--- src/rtl/vc_pkg.sv ---
// Shared types and width helpers for the line arbiter and its pickers.
// State encodings plus constant functions used to size index ports.
package vc_pkg;

    typedef enum logic [1:0] {
        ST_IDLE   = 2'd0,
        ST_ACTIVE = 2'd1,
        ST_HOLD   = 2'd2
    } arb_state_e;

    function automatic int clog2_min1(input int n);
        return (n > 1) ? $clog2(n) : 1;
    endfunction

    // Byte-offset bits inside a cache line.
    function automatic int lb_of(input int len);
        return (len > 1) ? $clog2(len) : 0;
    endfunction

endpackage

--- src/rtl/rr_pick.sv ---
// Combinational winner select: lowest index, or first at/after a pointer.
// Produces a one-hot winner, its binary index and a valid flag.
module rr_pick #(
    parameter int N  = 2,
    parameter int CW = 1
) (
    input  logic [N-1:0]  req,
    input  logic [CW-1:0] ptr,
    input  logic          mode,
    output logic [N-1:0]  win_oh,
    output logic [CW-1:0] win_idx,
    output logic          win_vld
);

    always_comb begin
        int j;
        j       = 0;
        win_oh  = '0;
        win_idx = '0;
        win_vld = 1'b0;
        for (int k = 0; k < N; k++) begin
            j = mode ? ((int'(ptr) + k) % N) : k;
            if (!win_vld && req[j]) begin
                win_vld    = 1'b1;
                win_oh[j]  = 1'b1;
                win_idx    = j[CW-1:0];
            end
        end
    end

endmodule

--- src/rtl/line_arb.sv ---
// N-channel line fill/evict arbiter in front of the single QSPI line engine.
// Supports fixed/round-robin pick, locked back-to-back transfers and a watchdog.
module line_arb
    import vc_pkg::*;
#(
    parameter int NCH         = 2,
    parameter int PA          = 22,
    parameter int LINE_LENGTH = 4,
    parameter int MODE        = 0,
    parameter int TIMEOUT     = 255
) (
    input  logic                                    clk,
    input  logic                                    reset,
    input  logic [NCH-1:0]                          ch_req,
    input  logic [NCH-1:0]                          ch_write,
    input  logic [NCH-1:0]                          ch_mem,
    input  logic [NCH-1:0]                          ch_lock,
    input  logic [NCH*(PA-lb_of(LINE_LENGTH))-1:0]  ch_tag,
    output logic [NCH-1:0]                          ch_gnt,
    output logic [NCH-1:0]                          ch_wstrobe,
    output logic [NCH-1:0]                          ch_rstrobe,
    output logic [NCH-1:0]                          ch_done,
    output logic [NCH-1:0]                          ch_err,
    output logic                                    q_req,
    output logic                                    q_write,
    output logic                                    q_mem,
    output logic [PA-lb_of(LINE_LENGTH)-1:0]        q_paddr,
    output logic [clog2_min1(NCH)-1:0]              q_ch,
    input  logic                                    q_wstrobe,
    input  logic                                    q_rstrobe,
    input  logic                                    q_done,
    output logic                                    busy
);

    localparam int LB = lb_of(LINE_LENGTH);
    localparam int TW = PA - LB;
    localparam int CW = clog2_min1(NCH);
    localparam int WW = clog2_min1(TIMEOUT + 1);
    localparam bit WD_EN = (TIMEOUT > 0);
    localparam logic [WW-1:0] WD_LAST = WW'((TIMEOUT > 0) ? TIMEOUT - 1 : 0);

    arb_state_e     state_q, state_d;
    logic [NCH-1:0] gnt_q, gnt_d;
    logic           q_req_q, q_req_d;
    logic [CW-1:0]  q_ch_q, q_ch_d;
    logic [CW-1:0]  rr_q, rr_d;
    logic [WW-1:0]  wd_q, wd_d;

    logic [NCH-1:0] win_oh;
    logic [CW-1:0]  win_idx;
    logic           win_vld;
    logic [CW-1:0]  rr_nxt;
    logic [TW-1:0]  tag_sel;
    logic           wr_sel;
    logic           mem_sel;
    logic           active;
    logic           wd_hit;
    logic           xfer_end;

    rr_pick #(
        .N  (NCH),
        .CW (CW)
    ) u_pick (
        .req     (ch_req),
        .ptr     (rr_q),
        .mode    (MODE == 1),
        .win_oh  (win_oh),
        .win_idx (win_idx),
        .win_vld (win_vld)
    );

    // Grant is one-hot, so an OR-select doubles as the idle gate.
    always_comb begin
        tag_sel = '0;
        wr_sel  = 1'b0;
        mem_sel = 1'b0;
        for (int i = 0; i < NCH; i++) begin
            if (gnt_q[i]) begin
                tag_sel = ch_tag[i*TW +: TW];
                wr_sel  = ch_write[i];
                mem_sel = ch_mem[i];
            end
        end
    end

    assign active   = (state_q == ST_ACTIVE);
    assign wd_hit   = WD_EN && active && (wd_q == WD_LAST);
    assign xfer_end = active && (q_done || wd_hit);

    always_comb begin
        if (q_ch_q == CW'(NCH - 1)) begin
            rr_nxt = '0;
        end else begin
            rr_nxt = q_ch_q + 1'b1;
        end
    end

    always_comb begin
        state_d = state_q;
        gnt_d   = gnt_q;
        q_req_d = q_req_q;
        q_ch_d  = q_ch_q;
        rr_d    = rr_q;
        wd_d    = wd_q;
        unique case (state_q)
            ST_IDLE: begin
                if (win_vld) begin
                    state_d = ST_ACTIVE;
                    gnt_d   = win_oh;
                    q_ch_d  = win_idx;
                    q_req_d = 1'b1;
                    wd_d    = '0;
                end
            end
            ST_ACTIVE: begin
                wd_d = wd_q + 1'b1;
                if (q_done || wd_hit) begin
                    q_req_d = 1'b0;
                    if (MODE == 1) begin
                        rr_d = rr_nxt;
                    end
                    // A watchdog abort never honours the lock.
                    if (q_done && |(ch_lock & gnt_q)) begin
                        state_d = ST_HOLD;
                    end else begin
                        state_d = ST_IDLE;
                        gnt_d   = '0;
                    end
                end
            end
            ST_HOLD: begin
                if (|(ch_req & gnt_q)) begin
                    state_d = ST_ACTIVE;
                    q_req_d = 1'b1;
                    wd_d    = '0;
                end else begin
                    state_d = ST_IDLE;
                    gnt_d   = '0;
                end
            end
            default: begin
                state_d = ST_IDLE;
                gnt_d   = '0;
                q_req_d = 1'b0;
            end
        endcase
    end

    always_ff @(posedge clk or posedge reset) begin
        if (reset) begin
            state_q <= ST_IDLE;
            gnt_q   <= '0;
            q_req_q <= 1'b0;
            q_ch_q  <= '0;
            rr_q    <= '0;
            wd_q    <= '0;
        end else begin
            state_q <= state_d;
            gnt_q   <= gnt_d;
            q_req_q <= q_req_d;
            q_ch_q  <= q_ch_d;
            rr_q    <= rr_d;
            wd_q    <= wd_d;
        end
    end

    assign ch_gnt     = gnt_q;
    assign ch_wstrobe = gnt_q & {NCH{q_wstrobe}};
    assign ch_rstrobe = gnt_q & {NCH{q_rstrobe}};
    assign ch_done    = gnt_q & {NCH{xfer_end}};
    assign ch_err     = gnt_q & {NCH{wd_hit && !q_done}};
    assign q_req      = q_req_q;
    assign q_write    = wr_sel;
    assign q_mem      = mem_sel;
    assign q_paddr    = tag_sel;
    assign q_ch       = q_ch_q;
    assign busy       = (state_q != ST_IDLE);

endmodule

--- config.mk ---
export PLATFORM = ihp-sg13g2
export DESIGN_NAME = line_arb
export DESIGN_NICKNAME = d
export VERILOG_FILES = /design/src/rtl/vc_pkg.sv /design/src/rtl/rr_pick.sv /design/src/rtl/line_arb.sv
export SDC_FILE = /design/constraint.sdc
export NUM_CORES = 1
export LEC_CHECK = 0
export BUFFER_PORTS_ARGS = -buffer_cell sg13g2_buf_2
export CAP_MARGIN = 20
export CELL_PAD_IN_SITES_DETAIL_PLACEMENT = 2
export CELL_PAD_IN_SITES_GLOBAL_PLACEMENT = 2
export CORE_MARGIN = 30
export CORE_UTILIZATION = 23
export DETAILED_ROUTE_END_ITERATION = 6
export GPL_TIMING_DRIVEN = 0
export HOLD_SLACK_MARGIN = 0.02
export PLACE_DENSITY = 0.89
export SLEW_MARGIN = 20
export SYNTH_ARGS = -nofsm -noshare
export SYNTH_HDL_FRONTEND = slang
export SYNTH_SLANG_ARGS = --single-unit
--- constraint.sdc ---
create_clock -name clk -period 1.2 [get_ports clk]
set_input_delay 0 -clock clk [delete_from_list [all_inputs] [get_ports clk]]
set_output_delay 0 -clock clk [all_outputs]
set_load 0.01 [all_outputs]
==> results of run 1 <==
## path summary, 6_finish.rpt
path                       slack [ns]    endpoint  cells past startpoint
hold / removal                   0.04  state_q[1]                      3
hold reg to reg                  0.29        q_ch                      2
max in group asynchronous        0.88   ch_gnt[0]                      3
min in group asynchronous        0.26     wd_q[2]                      3
setup reg to reg                 0.04   ch_gnt[0]                      5
setup / recovery                 0.04   ch_gnt[0]                      5
## metrics by stage
step / instance area, um2 / total power, mW / setup TNS (ns) / hold slack (ns) / utilization [%]
final: 3030 / 2.58 / 0 / 0.0424 / 36.0
after global routing: 3030 / 2.78 / -0.0559 / 0.0404 / 36.0
after CTS: 2950 / 2.55 / 0 / 0.0229 / 35.1
after detailed placement: 2860 / 2.32 / 0 / 0.206 / 34.0
after global placement: 2790 / 2.21 / 0 / 0.192 / 33.2
after floorplan: 2000 / 1.65 / 0 / 0.0718 / -
## what timing repair did
action                                  4_1_cts  5_1_grt
gates resized for setup                      10       12
endpoints found under the setup margin       25       26
setup buffers                                 1        6
hold endpoints to repair                      1        0
pin swaps                                     1        4
hold buffers                                  1        0
## synth_stat cells, drive strengths merged
master,number,share of area (%)
a21oi,3,1.4
buf,9,6.7
a221oi,2,1.5
xor2,1,0.73
nand4,2,1.1
nor4,1,0.54
a22oi,26,14
a21o,6,3.8
o21ai,12,5.4
nand2b,4,1.8
and2,8,3.6
nor2,9,3.8
nor2b,3,1.5
or3,1,0.63
inv,31,9.1
or4,1,0.73
nand3,1,0.45
dfrbpq,14,34
nand2,8,2.9
nor3,8,4.0
mux2,2,1.9
## flip-flops by register name (all words and copies together) (netlist names)
name	count
wd_q	8
q_req	1
ch_gnt	2
state_q	2
q_ch	1
## cell type report
cell class	count	share of cell area, %
Multi-Input combinational cell	98	33.3
Clock buffer	3	1.44
Sequential cell	14	23.0
Inverter	31	6.00
Buffer	9	4.56
Timing Repair Buffer	104	31.7
## routing by layer
metal   track usage, %  share of wire (%)  vias to the layer above  routed length [um]
Metal5               0                  0                        -                   0
Metal4               0              0.035                        0                   3
Metal3            7.89                 46                        2                3940
Metal2            11.0                 54                      639                4560
Metal1               -                  -                      746                   -
## critical path, delay by kind of cell (launching register included)
| kind | cells | cell delay (ns) |
|---|---|---|
| AND/OR/NAND/NOR | 2 | 0.41 |
| AO/OA/AOI/OAI | 2 | 0.29 |
| flip-flops | 1 | 0.22 |
| buffers and inverters | 1 | 0.11 |
## power by group through the flow
stage	registers (mW)	clock network, mW	logic, mW
CTS	0.900	0.194	1.46
finish	0.901	0.190	1.49
floorplan	0.905	0	0.745
detailed placement	0.906	0	1.41
global route	0.913	0.209	1.65
global placement	0.918	0	1.30
## logic make-up (layout without fill, tap and decap cells)
family          after synthesis  count (layout)
compound gates               49              49
simple gates                 46              46
buf+inv                      40             147
flops                        14              14
mux                           2               2
xor+xnor                      1               1
==> results.py, run 1 <==
metrics = {
    "power": {
        "combinationalPowerShare_pct": 57.8,
        "p_clk_share_pct": 7.3,
        "sw_frac_of_total_pct": 37.8,
        "p_switching_mw": 0.978,
        "leakagePower_nw": 347,
        "seqPwrFrac_pct": 34.9,
        "powerDensity_nw_per_um2": 854,
        "p_int_mw": 1.61,
        "ir_drop_v": 0.00937,
    },
    "timing": {
        "slew_headroom_pct": 90.7,
        "fmax_ghz": 0.865,
        "drv_fanout": 0,
        "fin_ws_ns": 0.0441,
        "hold_viol_final": 0,
        "drv_slew": 0,
        "period_share_pct": 96.3,
        "worst_slew_pin_slew_ns": 0.234,
        "skew_ns": 0.000781,
        "rsz0062_at_grt": "true",
        "layout_min_cycle_time_ns": 1.16,
        "setup_violations": 0,
    },
    "critical_path": {
        "worstPathCellList": "nand4_1, or4_1, buf_2, a221oi_1, o21ai_1",
        "critical_path_class": "reg -> reg",
        "crit_start": "wd_q[1]",
        "critical_path.startpoint_type": "flop",
        "worstSetupEndpointType": "flop",
        "r2r_start": "wd_q[1]",
        "crit_fanout": 5,
        "slowest_delay_ns": 0.28,
        "arrival_ns": 1.22,
        "cp_slowest_cell": "or4_1",
        "critPathRequiredTime_ns": 1.26,
    },
    "clock_tree": {
        "clockBufferDepth": 2,
        "tritoncts": "built",
        "cts.sinks": 14,
        "root_buffer": "buf_4",
        "clk_latency_ns": 0.17,
        "cts_inserted_buffers": 3,
        "clk_pin_slew_worst_paths_ns": 0.05,
        "htreeDepth": 1,
    },
    "synthesis": {
        "synth_simple_gate_area_share_pct": 21.1,
        "yosys_warnings": 1,
        "syn_nets": 205,
        "syn_area_per_cell_um2": 13.2,
        "yosys-mux-area-fraction_pct": 1.90,
        "synthDistinctLibCells": 29,
        "synth_comb_area_leader": "compound AO/OA/AOI/OAI gates",
        "ys_seq_area_share_pct": 34.3,
        "synthCells": 152,
        "yosys.area_share.xor_xnor_pct": 0.726,
        "synth_compound_area_share_pct": 26.2,
        "syn_area_um2": 2000,
        "ys_ff_latch": 14,
    },
    "global_route": {
        "antenna_found_initial": 0,
        "grt_pass1_vias": 1523,
        "grt_pass1_wl_mm": 11.9,
        "grt-ovfl-total": 0,
        "grt.total_usage_pct": 4.64,
        "grt_max_degree": 9,
    },
    "placed_design": {
        "place_inst": 248,
        "place_congestion": 0.597,
        "dp_hpwl_mm": 7.34,
        "port_buffers": 87,
        "place_ws_ns": 0.0153,
    },
    "floorplanning": {
        "taps": 0,
        "rows": 24,
        "die_area_um2": 23500,
        "die_h_um": 153,
        "ios": 88,
        "core_um2": 8400,
        "start_util_pct": 23.8,
        "die_w_um": 153,
    },
    "drt": {
        "vias": 1387,
        "drt_iter0_drc": 77,
        "via_per_inst": 5.36,
        "drc": 0,
        "drt_first_pass_iters": 4,
        "wl_mm": 8.50,
        "wl_per_cell_um": 32.8,
        "postRouteAntennaNets": 0,
    },
    "final_layout": {
        "insertedDiodeCount": 0,
        "fill_cells": 622,
        "nNetsFinal": 314,
        "stdcell_count": 259,
        "area_growth_pct": 51.2,
        "ff_latch_area_um2": 697,
        "multi_input_area_um2": 1010,
        "layout_common_cells": "buf_2, inv_1, a22oi_1, o21ai_1, buf_1",
        "drive_gt1_share_pct": 45.9,
        "final_common_cell": "buf_2",
    },
    "min_path": {
        "min-delay-start": "q_done",
        "hp-class": "in -> reg",
    },
    "run": {
        "max_cap_violations": 0,
    },
    "outcome": {
        "status": "finished, final reports clean",
    },
}
Power figures use the tool's default switching activity.
==> run 2, diff against run 1 <==
--- a/config.mk
+++ b/config.mk
@@ -14,6 +14,7 @@
 export DETAILED_ROUTE_END_ITERATION = 6
 export GPL_TIMING_DRIVEN = 0
 export HOLD_SLACK_MARGIN = 0.02
+export MAX_ROUTING_LAYER = Metal4
 export PLACE_DENSITY = 0.89
 export SLEW_MARGIN = 20
 export SYNTH_ARGS = -nofsm -noshare
==> results.py, run 2 (synthesized netlist as in run 1, its figures left out) <==
metrics = {
    "clock_tree": {
        "clk_pin_slew_worst_paths_ns": 0.05,
        "cts.sinks": 14,
        "clockBufferDepth": 2,
        "root_buffer": "buf_4",
        "htreeDepth": 1,
        "clk_latency_ns": 0.18,
        "cts_inserted_buffers": 3,
        "tritoncts": "built",
    },
    "placed_design": {
        "place_congestion": 0.749,
        "place_inst": 248,
        "port_buffers": 87,
        "dp_hpwl_mm": 7.34,
    },
    "global_route": {
        "grt_pass1_wl_mm": 12.0,
        "grt_pass1_vias": 1536,
        "grt.total_usage_pct": 6.43,
        "antenna_found_initial": 0,
        "grt_max_degree": 9,
        "grt-ovfl-total": 0,
    },
    "timing": {
        "rsz0062_at_grt": "true",
        "fmax_ghz": 0.870,
        "layout_min_cycle_time_ns": 1.15,
        "setup_violations": 0,
        "drv_slew": 0,
        "fin_setup_tns_ns": 0,
        "skew_ns": 0.00107,
        "worst_slew_pin_slew_ns": 0.233,
        "slew_headroom_pct": 90.7,
        "drv_fanout": 0,
        "period_share_pct": 95.7,
        "hold_viol_final": 0,
    },
    "final_layout": {
        "nNetsFinal": 319,
        "insertedDiodeCount": 0,
        "final_common_cell": "buf_2",
        "regMostFlops": "wd_q",
        "largest_register_ffs": 8,
        "drive_gt1_share_pct": 45.1,
        "layout_common_cells": "buf_2, inv_1, a22oi_1, buf_1, o21ai_1",
        "area_growth_pct": 53.0,
        "stdcell_count": 264,
    },
    "critical_path": {
        "reg2reg_slack_ns": 0.05,
        "worstSetupEndpointType": "flop",
        "critPathRequiredTime_ns": 1.26,
        "crit_fanout": 4,
        "arrival_ns": 1.21,
        "critical_path.startpoint_type": "flop",
        "critical_path_class": "reg -> reg",
        "r2r_cells": 5,
    },
    "drt": {
        "vias": 1407,
        "wl_per_cell_um": 32.4,
        "wl_metal2_mm": 4.59,
        "wl_mm": 8.56,
        "drc": 0,
        "postRouteAntennaNets": 0,
        "drt_first_pass_iters": 4,
        "dr_wl_metal3_mm": 3.97,
        "via_per_inst": 5.33,
        "metal4_length_um": 0,
        "drt_iter0_drc": 74,
    },
    "floorplanning": {
        "rows": 24,
        "die_h_um": 153,
        "start_util_pct": 23.8,
        "taps": 0,
        "core_um2": 8400,
        "ios": 88,
        "die_w_um": 153,
        "die_area_um2": 23500,
    },
    "min_path": {
        "hold_path_depth": 3,
        "hp-class": "in -> reg",
    },
    "power": {
        "ir_drop_v": 0.00654,
        "powerDensity_nw_per_um2": 848,
        "leakagePower_nw": 344,
        "total_power_mw": 2.60,
    },
    "run": {
        "max_cap_violations": 0,
    },
    "outcome": {
        "status": "finished, final reports clean",
    },
}
-- run 2: changes by cell type in the layout (fill, tap and decap cells not counted) --
cell / previous run / this run
buf_1: 11 / 16
-- run 2: path summary, 6_finish.rpt --
check | from | end
max | wd_q[1] | ch_gnt[0]
max reg2reg | wd_q[1] | ch_gnt[0]
min in group asynchronous | reset | state_q[1]
min reg2reg | q_ch | q_ch
max in group asynchronous | reset | wd_q[5]
min | q_done | state_q[1]
-- run 2: layer usage --
layer   GRT usage [%]  vias to the layer above  share of wire (%)
Metal4              0                        0                  0
Metal5              -                        -                  0
Metal2           11.0                      650                 54
Metal3           7.88                        0                 46
Metal1              -                      757                  -
-- run 2: cell type report --
| type | count | area [um2] |
|---|---|---|
| inverter | 31 | 181 |
| fill | 621 | 5340 |
| multi-input combinational | 98 | 1010 |
| timing repair buffer | 109 | 994 |
| clock buffer | 3 | 43.5 |
| sequential | 14 | 697 |
| buffer | 9 | 138 |
-- run 2: critical path, stage by stage, from the launching register on --
cell and delay, ns:
dfrbpq_2 0.21, nand4_1 0.13, or4_1 0.27, buf_2 0.11
a221oi_1 0.20, o21ai_1 0.10
-- run 2: report_power, final --
group	internal, mW	switching [mW]	total, mW
Sequential	0.822	0.0786	0.900
Combinational	0.696	0.808	1.50
Clock	0.0925	0.101	0.193
Total	1.61	0.987	2.60
-- run 2: what timing repair did --
| item | CTS | global route |
|---|---|---|
| endpoints found under the setup margin | 25 | 26 |
| gates cloned | 0 | 0 |
| pin swaps | 1 | 5 |
| resized for setup | 10 | 12 |
| hold buffers | 1 | 0 |
| endpoints found under the hold margin | 1 | 0 |
| setup buffers | 1 | 11 |
-- run 2: metrics by stage --
stage / hold slack (ns) / utilization [%] / worst slack, ns / area (um2)
2_1_floorplan: 0.0718 / - / 0.313 / 2000
3_3_place_gp: 0.192 / 33.2 / 0.179 / 2790
3_5_place_dp: 0.206 / 34.0 / 0.0153 / 2860
4_1_cts: 0.0229 / 35.1 / 0.00865 / 2950
5_1_grt: 0.0423 / 36.4 / -0.0278 / 3060
6_report: 0.0406 / 36.4 / 0.0511 / 3060
==> run 3, diff against run 2 <==
--- a/config.mk
+++ b/config.mk
@@ -19,4 +19,5 @@
 export SLEW_MARGIN = 20
 export SYNTH_ARGS = -nofsm -noshare
 export SYNTH_HDL_FRONTEND = slang
+export SYNTH_HIERARCHICAL = 1
 export SYNTH_SLANG_ARGS = --single-unit
==> results.py, run 3 <==
metrics = {
    "outcome": {
        "status": "finished, final reports clean",
    },
    "critical_path": {
        "r2r_start": "state_q[1]",
        "slowest_delay_ns": 0.22,
        "worstSetupEndpointType": "output pin",
        "arrival_ns": 1.14,
        "critical_path.startpoint_type": "flop",
        "critical_path_class": "reg -> out",
        "cp_top_family": "simple AND/OR/NAND/NOR gates",
        "crit_fanout": 4,
        "cp.buffers_inverters": 3,
        "reg2reg_slack_ns": 0.06,
        "worstPathCellList": "and4_2, nand4_1, buf_2, buf_1, nor3_1, buf_2",
        "cp_slowest_cell": "and4_2",
        "reg2reg_to": "wd_q[3]",
        "critPathRequiredTime_ns": 1.20,
        "r2r_cells": 7,
        "crit_top_cell": "buf_2",
    },
    "floorplanning": {
        "rows": 25,
        "die_h_um": 156,
        "ios": 88,
        "start_util_pct": 23.4,
        "die_w_um": 156,
        "core_um2": 8980,
        "die_area_um2": 24200,
        "taps": 0,
    },
    "clock_tree": {
        "htreeDepth": 1,
        "cts.sinks": 14,
        "cts_inserted_buffers": 3,
        "clk_latency_ns": 0.18,
        "tritoncts": "built",
        "root_buffer": "buf_4",
        "clk_pin_slew_worst_paths_ns": 0.05,
        "clockBufferDepth": 2,
    },
    "final_layout": {
        "final_common_cell": "buf_2",
        "final_util_pct": 35.5,
        "drive_gt1_share_pct": 41.0,
        "insertedDiodeCount": 0,
        "regMostFlops": "wd_q",
        "layout_common_cells": "buf_2, inv_1, a22oi_1, buf_1, a21oi_1",
        "largest_register_ffs": 8,
        "nNetsFinal": 338,
        "area_growth_pct": 51.8,
    },
    "global_route": {
        "antenna_found_initial": 0,
        "grt.total_usage_pct": 6.54,
        "grt-ovfl-total": 0,
        "grt_max_degree": 9,
        "grt_pass1_vias": 1560,
        "grt_pass1_wl_mm": 12.3,
    },
    "timing": {
        "hold_slack_ns": 0.0537,
        "fin_ws_ns": 0.0562,
        "drv_slew": 0,
        "layout_min_cycle_time_ns": 1.14,
        "hold_viol_final": 0,
        "fmax_ghz": 0.874,
        "worst_slew_pin_slew_ns": 0.231,
        "setup_violations": 0,
        "skew_ns": 0.000426,
        "period_share_pct": 95.3,
        "slew_headroom_pct": 90.8,
        "fin_setup_tns_ns": 0,
        "drv_fanout": 0,
    },
    "synthesis": {
        "synthCells": 168,
        "ys_ff_latch": 14,
        "syn_area_per_cell_um2": 12.5,
        "synth_commonest_cells": "inv_1, a22oi_1, a21oi_1, dfrbpq_1, and2_1",
        "synth_top_cell_area_share_pct": 32.7,
        "syn_area_um2": 2100,
        "ys_dominant_reg_cell": "dfrbpq_1",
        "synthDistinctLibCells": 28,
        "synth_area_leaders": "dfrbpq_1, a22oi_1, inv_1, a21oi_1, and2_1",
        "yosys_warnings": 4,
        "ys_seq_area_share_pct": 32.7,
        "yosys.area.top_type": "dfrbpq_1",
        "synth_most_common_cell": "inv_1",
    },
    "drt": {
        "vias": 1558,
        "wl_mm": 9.23,
        "drc": 0,
        "drt_first_pass_iters": 4,
        "postRouteAntennaNets": 0,
        "drt_iter0_drc": 60,
        "via_per_inst": 5.51,
        "wl_per_cell_um": 32.6,
    },
    "min_path": {
        "min-delay-start": "ch_lock[1]",
        "hp-class": "in -> reg",
        "hold_path_depth": 3,
        "holdPathEnd": "state_q[1]",
    },
    "placed_design": {
        "place_congestion": 0.644,
        "dp_hpwl_mm": 7.73,
        "place_ws_ns": 0.0274,
        "port_buffers": 87,
    },
    "power": {
        "leakagePower_nw": 368,
        "powerDensity_nw_per_um2": 830,
        "ir_drop_v": 0.0139,
    },
    "run": {
        "max_cap_violations": 0,
    },
}
## run 3: timing repair
action | in CTS | in global routing
setup buffers | 3 | 7
hold buffers | 0 | 0
endpoints found under the setup margin | 23 | 29
gates resized for setup | 6 | 14
pin swaps | 1 | 3
## run 3: layer usage
metal   global-route usage (%)  vias to the layer above  wire [um]
Metal5                       -                        -          0
Metal4                       0                        0        131
Metal3                    5.68                       18       3070
Metal2                    14.2                      730       6020
Metal1                       -                      810          -
## run 3: per-stage QoR
step           cell area [um2]  total power [mW]  cells
3_3_place_gp              2910              2.21    258
4_1_cts                   3080              2.57    276
3_5_place_dp              3000              2.33    270
6_report                  3190              2.64    283
5_1_grt                   3190              2.84    283
2_1_floorplan             2120              1.63    171
## run 3: tightest hold or removal path: cells and delay by family
kind	cells	cell delay, ns
AND/OR/NAND/NOR	1	0.06
AO/OA/AOI/OAI	1	0.09
buffers and inverters	1	0.06
## run 3: power breakdown
| part | internal [mW] | switching (mW) | total, mW |
|---|---|---|---|
| clock network | 0.0925 | 0.101 | 0.193 |
| registers | 0.816 | 0.0625 | 0.879 |
| logic | 0.710 | 0.862 | 1.57 |
## run 3: logic make-up after synthesis
group                  Yosys count  share of synthesized area (%)
AOI/OAI and AO/OA               46                           23.0
buffers and inverters           47                           14.0
DFF                             14                           32.7
muxes                            6                           5.19
other                            1                          0.346
and+or+nand+nor                 54                           24.8
## run 3: worst max path at each step
stage                     cells past startpoint  startpoint    endpoint  slack, ns
after floorplan                               5   ch_gnt[0]     wd_q[3]       0.26
after global placement                        5   ch_gnt[0]     wd_q[3]       0.13
after detailed placement                      8   ch_gnt[1]  q_paddr[8]       0.03
after CTS                                     6     wd_q[0]   ch_err[1]    -0.0007
after global routing                          8   ch_gnt[1]  q_paddr[5]      -0.02
final                                         6     wd_q[4]   ch_err[1]       0.06
## run 3: final cells by class
type | instances | area (um2)
Fill cell | 682 | 5800
Timing Repair Buffer | 109 | 994
Clock buffer | 3 | 43.5
Sequential cell | 14 | 693
Buffer | 11 | 98.0
Tie cell | 4 | 29.0
Multi-Input combinational cell | 106 | 1130
Inverter | 36 | 196
